--- src/rtl/mul4_seq_ctrl.sv ---
// mul4_seq_ctrl
// Computes an unsigned (4*NIB)x(4*NIB) product by stepping one shared 4x4
// combinational multiplier over every nibble pair. Each partial product is
// shifted into place and added to the accumulator. The result is reported
// with a start/done handshake.
//
// Ports:
//   clk, rst_n        clock, synchronous active-low reset
//   start             request, accepted when not busy (IDLE or DONE)
//   a, b              operands, latched on an accepted start
//   busy              high while partial products are accumulated
//   done              one-cycle pulse, product valid from this cycle
//   product           accumulator, held until the next accepted start
//   mul_m, mul_q      nibbles driven to the external 4x4 multiplier
//   mul_p             combinational product returned by that multiplier
module mul4_seq_ctrl #(
    parameter int NIB = 2
) (
    input  logic             clk,
    input  logic             rst_n,
    input  logic             start,
    input  logic [4*NIB-1:0] a,
    input  logic [4*NIB-1:0] b,
    output logic             busy,
    output logic             done,
    output logic [8*NIB-1:0] product,
    output logic [3:0]       mul_m,
    output logic [3:0]       mul_q,
    input  logic [7:0]       mul_p
);

    localparam int OW = 4 * NIB;
    localparam int PW = 8 * NIB;
    localparam int CW = (NIB > 1) ? $clog2(NIB) : 1;
    localparam logic [CW-1:0] LAST = CW'(NIB - 1);

    typedef enum logic [1:0] {IDLE, RUN, DONE} state_t;

    state_t          state_q, state_d;
    logic [OW-1:0]   a_q, a_d, b_q, b_d;
    logic [PW-1:0]   acc_q, acc_d;
    logic [CW-1:0]   i_q, i_d, j_q, j_d;
    logic            busy_q, busy_d, done_q, done_d;

    logic [5:0]      nib_sh;
    logic [PW-1:0]   pp;
    logic            last_step;

    // Multiplier operands come straight from the counters so mul_p is
    // consumed in the same cycle it is produced.
    always_comb begin
        mul_m = '0;
        mul_q = '0;
        if (state_q == RUN) begin
            mul_m = a_q[4*i_q +: 4];
            mul_q = b_q[4*j_q +: 4];
        end
    end

    // Partial product weight is nibble position i+j; the zero-extended
    // 8-bit product always fits since the top position is 2*NIB-2.
    always_comb begin
        nib_sh    = 6'(i_q) + 6'(j_q);
        pp        = PW'(mul_p) << {nib_sh, 2'b00};
        last_step = (i_q == LAST) && (j_q == LAST);
    end

    always_comb begin
        state_d = state_q;
        a_d     = a_q;
        b_d     = b_q;
        acc_d   = acc_q;
        i_d     = i_q;
        j_d     = j_q;
        case (state_q)
            IDLE, DONE: begin
                state_d = IDLE;
                if (start) begin
                    a_d     = a;
                    b_d     = b;
                    acc_d   = '0;
                    i_d     = '0;
                    j_d     = '0;
                    state_d = RUN;
                end
            end
            RUN: begin
                acc_d = acc_q + pp;
                if (last_step) begin
                    i_d     = '0;
                    j_d     = '0;
                    state_d = DONE;
                end else if (i_q == LAST) begin
                    i_d = '0;
                    j_d = j_q + CW'(1);
                end else begin
                    i_d = i_q + CW'(1);
                end
            end
            default: state_d = IDLE;
        endcase
        busy_d = (state_d == RUN);
        done_d = (state_d == DONE);
    end

    always_ff @(posedge clk) begin
        if (!rst_n) begin
            state_q <= IDLE;
            a_q     <= '0;
            b_q     <= '0;
            acc_q   <= '0;
            i_q     <= '0;
            j_q     <= '0;
            busy_q  <= 1'b0;
            done_q  <= 1'b0;
        end else begin
            state_q <= state_d;
            a_q     <= a_d;
            b_q     <= b_d;
            acc_q   <= acc_d;
            i_q     <= i_d;
            j_q     <= j_d;
            busy_q  <= busy_d;
            done_q  <= done_d;
        end
    end

    assign busy    = busy_q;
    assign done    = done_q;
    assign product = acc_q;

endmodule

--- config.mk ---
export PLATFORM = asap7
export DESIGN_NAME = mul4_seq_ctrl
export DESIGN_NICKNAME = d
export VERILOG_FILES = /design/src/rtl/mul4_seq_ctrl.sv
export SDC_FILE = /design/constraint.sdc
export NUM_CORES = 1
export LEC_CHECK = 0
export BUFFER_PORTS_ARGS = -buffer_cell BUFx2_ASAP7_75t_R
export CORE_UTILIZATION = 45
export CORNER = BC
export CTS_CLUSTER_DIAMETER = 25
export DETAILED_ROUTE_END_ITERATION = 8
export PLACE_DENSITY = 0.76
export SLEW_MARGIN = 5
export SYNTH_ARGS = -nofsm -noshare
export SYNTH_HDL_FRONTEND = slang
export SYNTH_SLANG_ARGS = --single-unit
--- constraint.sdc ---
# times in ps, capacitances in fF
create_clock -name clk -period 690 [get_ports clk]
set_input_delay 138 -clock clk [delete_from_list [all_inputs] [get_ports clk]]
set_output_delay 138 -clock clk [all_outputs]
set_load 2 [all_outputs]
==> metrics.csv, run 1 <==
metric,value,unit
grt_use_m4,0.0263,
setup_viol,0,
antenna_left,0,
multi_input_area,28.1,um^2
slowest_stage,DFFHQNx1,
outcome,finished clean,
peakVddDrop,1.73,mV
dieWidth,11.6,um
cts_resized,0,
whs_path_depth,1,
cp_data_required_time,552,ps
yosysWarnings,1,
ys_seq_area_frac,0.252,
hold_start,product[7],
cts_tree,built,
critical_path_buf_inv_count,2,
drc,0,
ys_top_cells_by_area,"DFFHQNx1, NAND2x1, OA211x2, AO21x1, XNOR2x2",
io-pin-count,53,
fin_tns_setup,0,ps
die_area,135,um^2
synth_top_area_frac,0.252,
slew-limit-headroom,0.265,
crit_type,flop to output pin,
hold_buffers,0,
tightest_slew,235,ps
critical_path.startpoint_type,flop,
rr_startpoint,j_q,
row_count,35,
yosysTopAreaCell,DFFHQNx1,
wire_per_inst,1.91,um
ys_ff_latch,36,
period_share,0.527,
arrival,225,ps
netlist_instances,341,
min_path_type,flop to flop,
grtUsageTotal,0.0780,
routabilityCongestion,0.586,
synth_comb_area_leader,compound AO/OA/AOI/OAI gates,
clk_pin_slew,31,ps
ff2ff_setup_slack,343,ps
dieHeight,11.6,um
fin_crit,363,ps
first_iter_violations,74,
cts.sinks,36,
cts-root-buf,BUFx2,
final_core_util,0.525,
dr.pass1.iters,4,
hpwl,647,um
grt_pass1_vias,2978,
max_freq,2.75,GHz
r2r_end,product[15],
cp-end-kind,output pin,
syn_area,41.7,um^2
m2_usage,0.179,
pwr_density_cell,5180,nW/um^2
grt_pass1_wl,1400,um
ff_latch_area,10.5,um^2
drive_gt1_frac,0.429,
crit_path_max_fanout,17,
syn_avg_cell_area,0.122,um^2
synth_compound_area_frac,0.307,
cts_buffers,5,
skew,3.95,ps
syn2layout_area_growth,13.6,%
grt_max_degree,41,
fin_area,47.4,um^2
port_buffers,52,
postCtsSetupBuffers,0,
core_area,90.3,um^2
top_usage_layer,M2,
max-cap-violations,0,
placed_area,46.0,um^2
wl,870,um
overflow,0,
synth_adder_area_share,0.0220,
final_nets,411,
leakage,32.1,nW
vias,3291,
rsz0062_at_grt,no,
slowest_delay,86,ps
synth.distinct_cells,40,
ff2ff_path_depth,9,
htree_levels,2,
fillCellCount,461,
clk_latency,42,ps
path_cells,INVx3 -> NAND2x1 -> OA211x2 -> BUFx2,
min_delay_worst_endpoint,product[7],
finalHoldViolCount,0,
viasPerCell,7.23,
cp_top_family,flip-flops,
n_antenna_cell,0,
report.final.slew_viol_count,0,
synth_fp_nets,368,
synthSimpleGateAreaFrac,0.255,
initial_core_util,0.462,
synthXorXnorAreaFrac,0.0913,
clk_path_buf_depth,2,
grt_use_m3,0.155,
==> worst max path at each step <==
stage | from | end | slack [ps] | cells past startpoint
2_1_floorplan | mul_p[7] | product[15] | 367 | 9
3_3_place_gp | mul_p[0] | product[15] | 340 | 9
3_5_place_dp | mul_p[0] | product[15] | 339 | 9
4_1_cts | i_q | mul_m[0] | 328 | 4
5_1_grt | i_q | mul_m[0] | 319 | 4
6_report | i_q | mul_m[0] | 327 | 4
==> cell type report <==
type / count / share of cell area
Inverter: 35 / 0.0332
Tap cell: 70 / 0.0431
Sequential cell: 36 / 0.222
Multi-Input combinational cell: 254 / 0.594
Clock buffer: 7 / 0.0262
Timing Repair Buffer: 52 / 0.0800
Clock inverter: 1 / 0.00215
==> layout by cell type (no fill, tap or decap), types with 3 or more instances in the layout <==
cell type | synthesis | layout
BUFx2 | 10 | 57
AO22x1 | 4 | 4
AO32x1 | 9 | 9
AND2x2 | 19 | 19
OR3x1 | 6 | 6
OR4x1 | 3 | 3
INVx1 | 33 | 33
AND4x1 | 5 | 5
DFFHQNx1 | 36 | 36
NOR2x1 | 11 | 11
OA21x2 | 14 | 14
NAND3x1 | 3 | 3
NAND2x1 | 45 | 45
XNOR2x1 | 6 | 6
MAJx2 | 7 | 7
AO211x2 | 3 | 3
AOI21x1 | 10 | 10
OA211x2 | 31 | 31
AO21x1 | 24 | 24
XNOR2x2 | 13 | 13
OAI21x1 | 3 | 3
AND3x1 | 15 | 15
==> synthesized netlist by cell type <==
library cell	instances
XOR2x1	2
XNOR2x1	6
AND2x4	2
NAND3x1	3
AO22x1	4
INVx3	1
AND4x1	5
DFFHQNx1	36
AO221x1	1
AND3x1	15
OR3x1	6
INVx1	33
XOR2x2	2
OA21x2	14
OR2x2	2
NOR2x1	11
AND2x2	19
AO211x2	3
NOR3x1	2
BUFx6f	4
NOR2x2	1
AO32x1	9
OA211x2	31
OA31x2	2
AO222x2	1
NAND2x1	45
AOI21x1	10
AO22x2	2
AO221x2	1
OAI21x1	3
OA22x2	1
BUFx2	10
AO21x1	24
INVx2	1
BUFx3	2
XNOR2x2	13
MAJx2	7
AO21x2	2
OR4x1	3
OAI22x1	2
==> layer usage <==
metal / vias up / wire (um)
M3: 217 / 424
M4: 35 / 103
M6: 0 / 0
M1: 1274 / -
M2: 1763 / 317
M5: 2 / 24
M7: - / 0
==> through the flow <==
stage | instances | total power, W | setup WS (ps) | hold WS [ps]
floorplan | 341 | 0.000154 | 367 | 39.3
global placement | 447 | 0.000165 | 340 | 40.2
detailed placement | 447 | 0.000165 | 339 | 40.7
CTS | 455 | 0.000246 | 328 | 41.8
global route | 455 | 0.000252 | 319 | 43.2
finish | 455 | 0.000245 | 327 | 41.6
==> cell families (layout without fill, tap and decap cells) <==
family                     Yosys count  count (layout)
and+or+nand+nor                    114             114
buffers and inverters               51              95
xor gates and xnor gates            23              23
DFF                                 36              36
adders and majority gates            7               7
AOI/OAI and AO/OA                  110             110
==> registers in the layout (all words and copies together), names as in the netlist <==
register,cells
a_q,8
b_q,8
busy,1
i_q,1
j_q,1
product,16
state_q,1
==> power by group <==
group | switching [W] | leakage [nW] | internal, W
clock network | 0.0000327 | 1.21 | 0.0000498
registers | 0.00000602 | 5.85 | 0.0000852
logic | 0.0000365 | 25.1 | 0.0000352
(Power assumes the default switching activity.)
==> inputs of run 2 (changes only) <==
--- a/config.mk
+++ b/config.mk
@@ -10,7 +10,7 @@
 export CORNER = BC
 export CTS_CLUSTER_DIAMETER = 25
 export DETAILED_ROUTE_END_ITERATION = 8
-export PLACE_DENSITY = 0.76
+export PLACE_DENSITY = 0.79
 export SLEW_MARGIN = 5
 export SYNTH_ARGS = -nofsm -noshare
 export SYNTH_HDL_FRONTEND = slang
==> constraint.sdc (replaced) <==
# times in ps, capacitances in fF
create_clock -name clk -period 310 [get_ports clk]
set_input_delay 62 -clock clk [delete_from_list [all_inputs] [get_ports clk]]
set_output_delay 62 -clock clk [all_outputs]
set_load 2 [all_outputs]
==> run 2 against run 1 <==
Sequential share of layout area down 0.21 points. Largest power group unchanged. Sequential cell count did not move. First-iteration DRC count is 24% lower. Critical path depth increased by 5. Global-route usage grew 0.13 points. Core utilization up 0.50 points.
==> metrics.csv, run 2 (same netlist as run 1, synthesis figures left out) <==
metric,value,unit,change
outcome,finished clean,,
final_nets,416,,+1.2%
largest_reg_flops,16,,unchanged
tightest_slew,106,ps,-129 ps
dr.pass1.iters,4,,unchanged
grtUsageTotal,0.0792,,+0.00128
period_share,0.942,,
routabilityCongestion,0.602,,+2.8%
arrival,326,ps,+100 ps
skew,3.99,ps,+0.0331 ps
mostFrequentLayoutCell,BUFx2,,
htree_levels,2,,unchanged
grt_pass1_vias,3031,,+1.8%
peakVddDrop,2.60,mV,+51%
final_cell_mix,"BUFx2, NAND2x1, DFFHQNx1, INVx1, OA211x2",,
finalHoldViolCount,0,,unchanged
cts.sinks,36,,unchanged
crit_path_max_fanout,9,,-8
m4RoutedLength,99,um,-3.9%
cts_tree,built,,
stdcell_count,460,,+1.1%
antenna_left,0,,unchanged
report.final.slew_viol_count,0,,unchanged
max-cap-violations,0,,unchanged
wl_m3,434,um,+2.4%
initial_core_util,0.462,,unchanged
placed_cells,452,,+1.1%
rsz0062_at_grt,no,,
cts_buffers,5,,unchanged
max_freq,3.42,GHz,
hpwl,681,um,+5.2%
setup_viol,0,,unchanged
vias,3315,,+0.73%
row_count,35,,unchanged
finalPower,0.000524,W,+110%
cts-root-buf,BUFx2,,
fin_crit,292,ps,
crit_type,flop to flop,,
drc,0,,unchanged
postCtsSetupBuffers,0,,unchanged
dieHeight,11.6,um,unchanged
pwr_density_cell,11000,nW/um^2,+110%
syn2layout_area_growth,14.7,%,
port_buffers,52,,unchanged
fin_tns_setup,0,ps,unchanged
hold_buffers,0,,unchanged
first_iter_violations,56,,-24%
wl,873,um,+0.34%
cp-end-kind,flop,,
n_antenna_cell,0,,unchanged
drive_gt1_frac,0.436,,+0.00733
leakage,32.5,nW,+1.2%
core_area,90.3,um^2,unchanged
cts_resized,0,,unchanged
clk_path_buf_depth,2,,unchanged
critical_path.startpoint_type,flop,,
io-pin-count,53,,unchanged
grt_max_degree,35,,-15%
overflow,0,,unchanged
cp_data_required_time,344,ps,-208 ps
min_path_type,input pin to flop,,
drt-m2-wl,315,um,-0.63%
viasPerCell,7.21,,-0.37%
fillCellCount,496,,+7.6%
slew-limit-headroom,0.667,,+0.402
grt_pass1_wl,1420,um,+1.7%
clk_latency,41,ps,about the same
clk_pin_slew,30,ps,about the same
wire_per_inst,1.90,um,-0.75%
dieWidth,11.6,um,unchanged
die_area,135,um^2,unchanged
[run 2: layer usage]
metal | part of all wire | vias up | track usage
M1 | - | 1282 | -
M2 | 0.36 | 1767 | 0.176
M3 | 0.50 | 232 | 0.164
M4 | 0.11 | 34 | 0.0260
M5 | 0.027 | 0 | 0.0178
M6 | 0 | 0 | 0
M7 | 0 | - | 0
[run 2: area by class of cell]
cell class	instances	area (um^2)	area share
clock inverter	1	0.321	0.00671
timing repair buffer	57	4.23	0.0884
multi-input combinational	254	28.1	0.588
tap	70	2.04	0.0427
clock buffer	7	1.04	0.0216
sequential	36	10.5	0.219
inverter	35	1.57	0.0329
[run 2: worst paths after layout]
kind	cells after the start	start	slack, ps	to
setup / recovery	9	j_q	18	product[15]
hold / removal	2	b[6]	39	b_q[6]
hold reg to reg	1	product[7]	43	product[7]
setup reg to reg	9	j_q	18	product[15]
[run 2: where the power goes]
part           internal (W)  switching, W  leakage, nW
registers          0.000190     0.0000104         5.85
logic             0.0000776     0.0000846         25.7
clock network     0.0000902     0.0000716        0.996
total              0.000357      0.000167         32.5
[run 2: metrics by stage]
step	hold WS, ps	utilization	cell area (um^2)	setup WS (ps)
floorplan	39.3	-	41.7	56.1
global placement	40.6	0.515	46.5	21.0
detailed placement	41.9	0.515	46.5	17.2
CTS	38.4	0.530	47.8	18.5
global route	35.4	0.530	47.8	8.67
finish	38.5	0.530	47.8	17.8
[run 2: worst max-delay path, cell delays in order (launching register included)]
cell and delay (ps):
DFFHQNx1 65, INVx1 34, OA211x2 43, NOR2x1 10, XNOR2x2 34, NAND3x1 19, OA21x2 19, OA31x2 22
AND4x1 22, AO221x2 16
==> inputs of run 3 (changes only) <==
--- a/config.mk
+++ b/config.mk
@@ -10,7 +10,7 @@
 export CORNER = BC
 export CTS_CLUSTER_DIAMETER = 25
 export DETAILED_ROUTE_END_ITERATION = 8
-export PLACE_DENSITY = 0.79
+export PLACE_DENSITY = 0.74
 export SLEW_MARGIN = 5
 export SYNTH_ARGS = -nofsm -noshare
 export SYNTH_HDL_FRONTEND = slang
==> run 3 against run 2 <==
Sequential cell count did not move. Non-clock buffer count fell by 1. Count of clock-buffer cells in the layout did not move. Critical path depth did not move. Power barely moved. Die area did not move. Final cell count fell by 0.22%. Sequential power barely moved. Sequential share of layout area barely moved. Clock power barely moved. Fmax rose by 4.4%. Critical path type unchanged. Critical endpoint unchanged.
==> metrics.csv, run 3 (same netlist as run 1, synthesis figures left out) <==
metric,value,unit,change
outcome,finished clean,,
leakage,32.5,nW,unchanged
grt_max_degree,35,,unchanged
dr.pass1.iters,4,,unchanged
n_antenna_cell,0,,unchanged
wire_per_inst,1.91,um,+0.79%
viasPerCell,7.07,,-1.8%
clk_pin_slew,30,ps,about the same
hold_buffers,0,,unchanged
crit_type,flop to flop,,
report.final.slew_viol_count,0,,unchanged
final_cell_mix,"BUFx2, NAND2x1, DFFHQNx1, INVx1, OA211x2",,
routabilityCongestion,0.587,,-2.6%
port_buffers,52,,unchanged
clk_latency,40,ps,about the same
grtUsageTotal,0.0794,,+0.000129
cts_resized,0,,unchanged
placed_cells,451,,-0.22%
initial_core_util,0.462,,unchanged
fin_tns_setup,0,ps,unchanged
max_freq,3.57,GHz,+4.4%
cts_tree,built,,
cts_buffers,5,,unchanged
peakVddDrop,3.35,mV,+29%
drive_gt1_frac,0.434,,-0.00145
die_area,135,um^2,unchanged
pwr_density_cell,11000,nW/um^2,about the same
grt_pass1_vias,3131,,+3.3%
max-cap-violations,0,,unchanged
stdcell_count,459,,-0.22%
hpwl,664,um,-2.5%
ff2ff_path_depth,9,,unchanged
cts.sinks,36,,unchanged
fillCellCount,514,,+3.6%
whs_path_depth,2,,unchanged
slew-limit-headroom,0.658,,-0.00885
cp_data_required_time,343,ps,about the same
setup_viol,0,,unchanged
skew,3.02,ps,-0.968 ps
largest_reg_flops,16,,unchanged
period_share,0.903,,-0.0395
crit_path_max_fanout,8,,-1
rsz0062_at_grt,no,,
antenna_left,0,,unchanged
wl,878,um,+0.57%
first_iter_violations,81,,+45%
vias,3247,,-2.1%
core_area,90.3,um^2,unchanged
io-pin-count,53,,unchanged
fin_crit,280,ps,-12.2 ps
drc,0,,unchanged
final_nets,415,,-0.24%
dieWidth,11.6,um,unchanged
critical_path.startpoint_type,flop,,
row_count,35,,unchanged
arrival,313,ps,-13 ps
cp-end-kind,flop,,
htree_levels,2,,unchanged
finalHoldViolCount,0,,unchanged
syn2layout_area_growth,14.6,%,about the same
cts-root-buf,BUFx2,,
min_path_type,input pin to flop,,
mostFrequentLayoutCell,BUFx2,,
hold_ws,38.4,ps,-0.106 ps
clk_path_buf_depth,2,,unchanged
postCtsSetupBuffers,0,,unchanged
grt_pass1_wl,1410,um,-0.56%
tightest_slew,109,ps,+2.83 ps
overflow,0,,unchanged
dieHeight,11.6,um,unchanged
run 3: changes by cell type in the layout (fill, tap and decap cells not counted), sizes merged:
cell	change
BUF	-1
run 3: path summary, 6_finish.rpt:
path                       to  slack, ps  startpoint
setup / recovery  product[15]         30         j_q
hold reg to reg    product[7]         42  product[7]
hold / removal         b_q[6]         38        b[6]
setup reg to reg  product[15]         30         j_q
run 3: layer usage:
| layer | global-route usage | wire (um) | vias to the layer above | share of wire |
|---|---|---|---|---|
| M1 | - | - | 1284 | - |
| M2 | 0.171 | 327 | 1736 | 0.37 |
| M3 | 0.166 | 433 | 193 | 0.49 |
| M4 | 0.0287 | 91 | 34 | 0.10 |
| M5 | 0.0184 | 26 | 0 | 0.030 |
| M6 | 0 | 0 | 0 | 0 |
| M7 | 0 | 0 | - | 0 |
run 3: metrics by stage:
step	setup slack, ps	total power (W)	instance area (um^2)	utilization
2_1_floorplan	56.1	0.000344	41.7	-
3_3_place_gp	31.0	0.000367	46.5	0.514
3_5_place_dp	29.4	0.000368	46.5	0.514
4_1_cts	30.8	0.000525	47.8	0.529
5_1_grt	21.5	0.000538	47.8	0.529
6_report	30.1	0.000524	47.8	0.529
run 3: power breakdown:
group / switching, W / internal, W
Combinational: 0.0000842 / 0.0000775
Clock: 0.0000714 / 0.0000901
Sequential: 0.0000110 / 0.000190
Total: 0.000167 / 0.000357
run 3: critical path, stage by stage, from the launching register on:
cell and delay, ps:
DFFHQNx1 58, INVx1 30, OA211x2 42, NOR2x1 10, XNOR2x2 34, NAND3x1 19, OA21x2 19, OA31x2 22
AND4x1 21, AO221x2 16
run 3: cell type report:
| cell class | count | area (um^2) | area share |
|---|---|---|---|
| Multi-Input combinational cell | 254 | 28.1 | 0.589 |
| Sequential cell | 36 | 10.5 | 0.220 |
| Timing Repair Buffer | 56 | 4.20 | 0.0878 |
| Tap cell | 70 | 2.04 | 0.0427 |
| Inverter | 35 | 1.57 | 0.0329 |
| Clock buffer | 7 | 1.04 | 0.0217 |
| Clock inverter | 1 | 0.321 | 0.00671 |
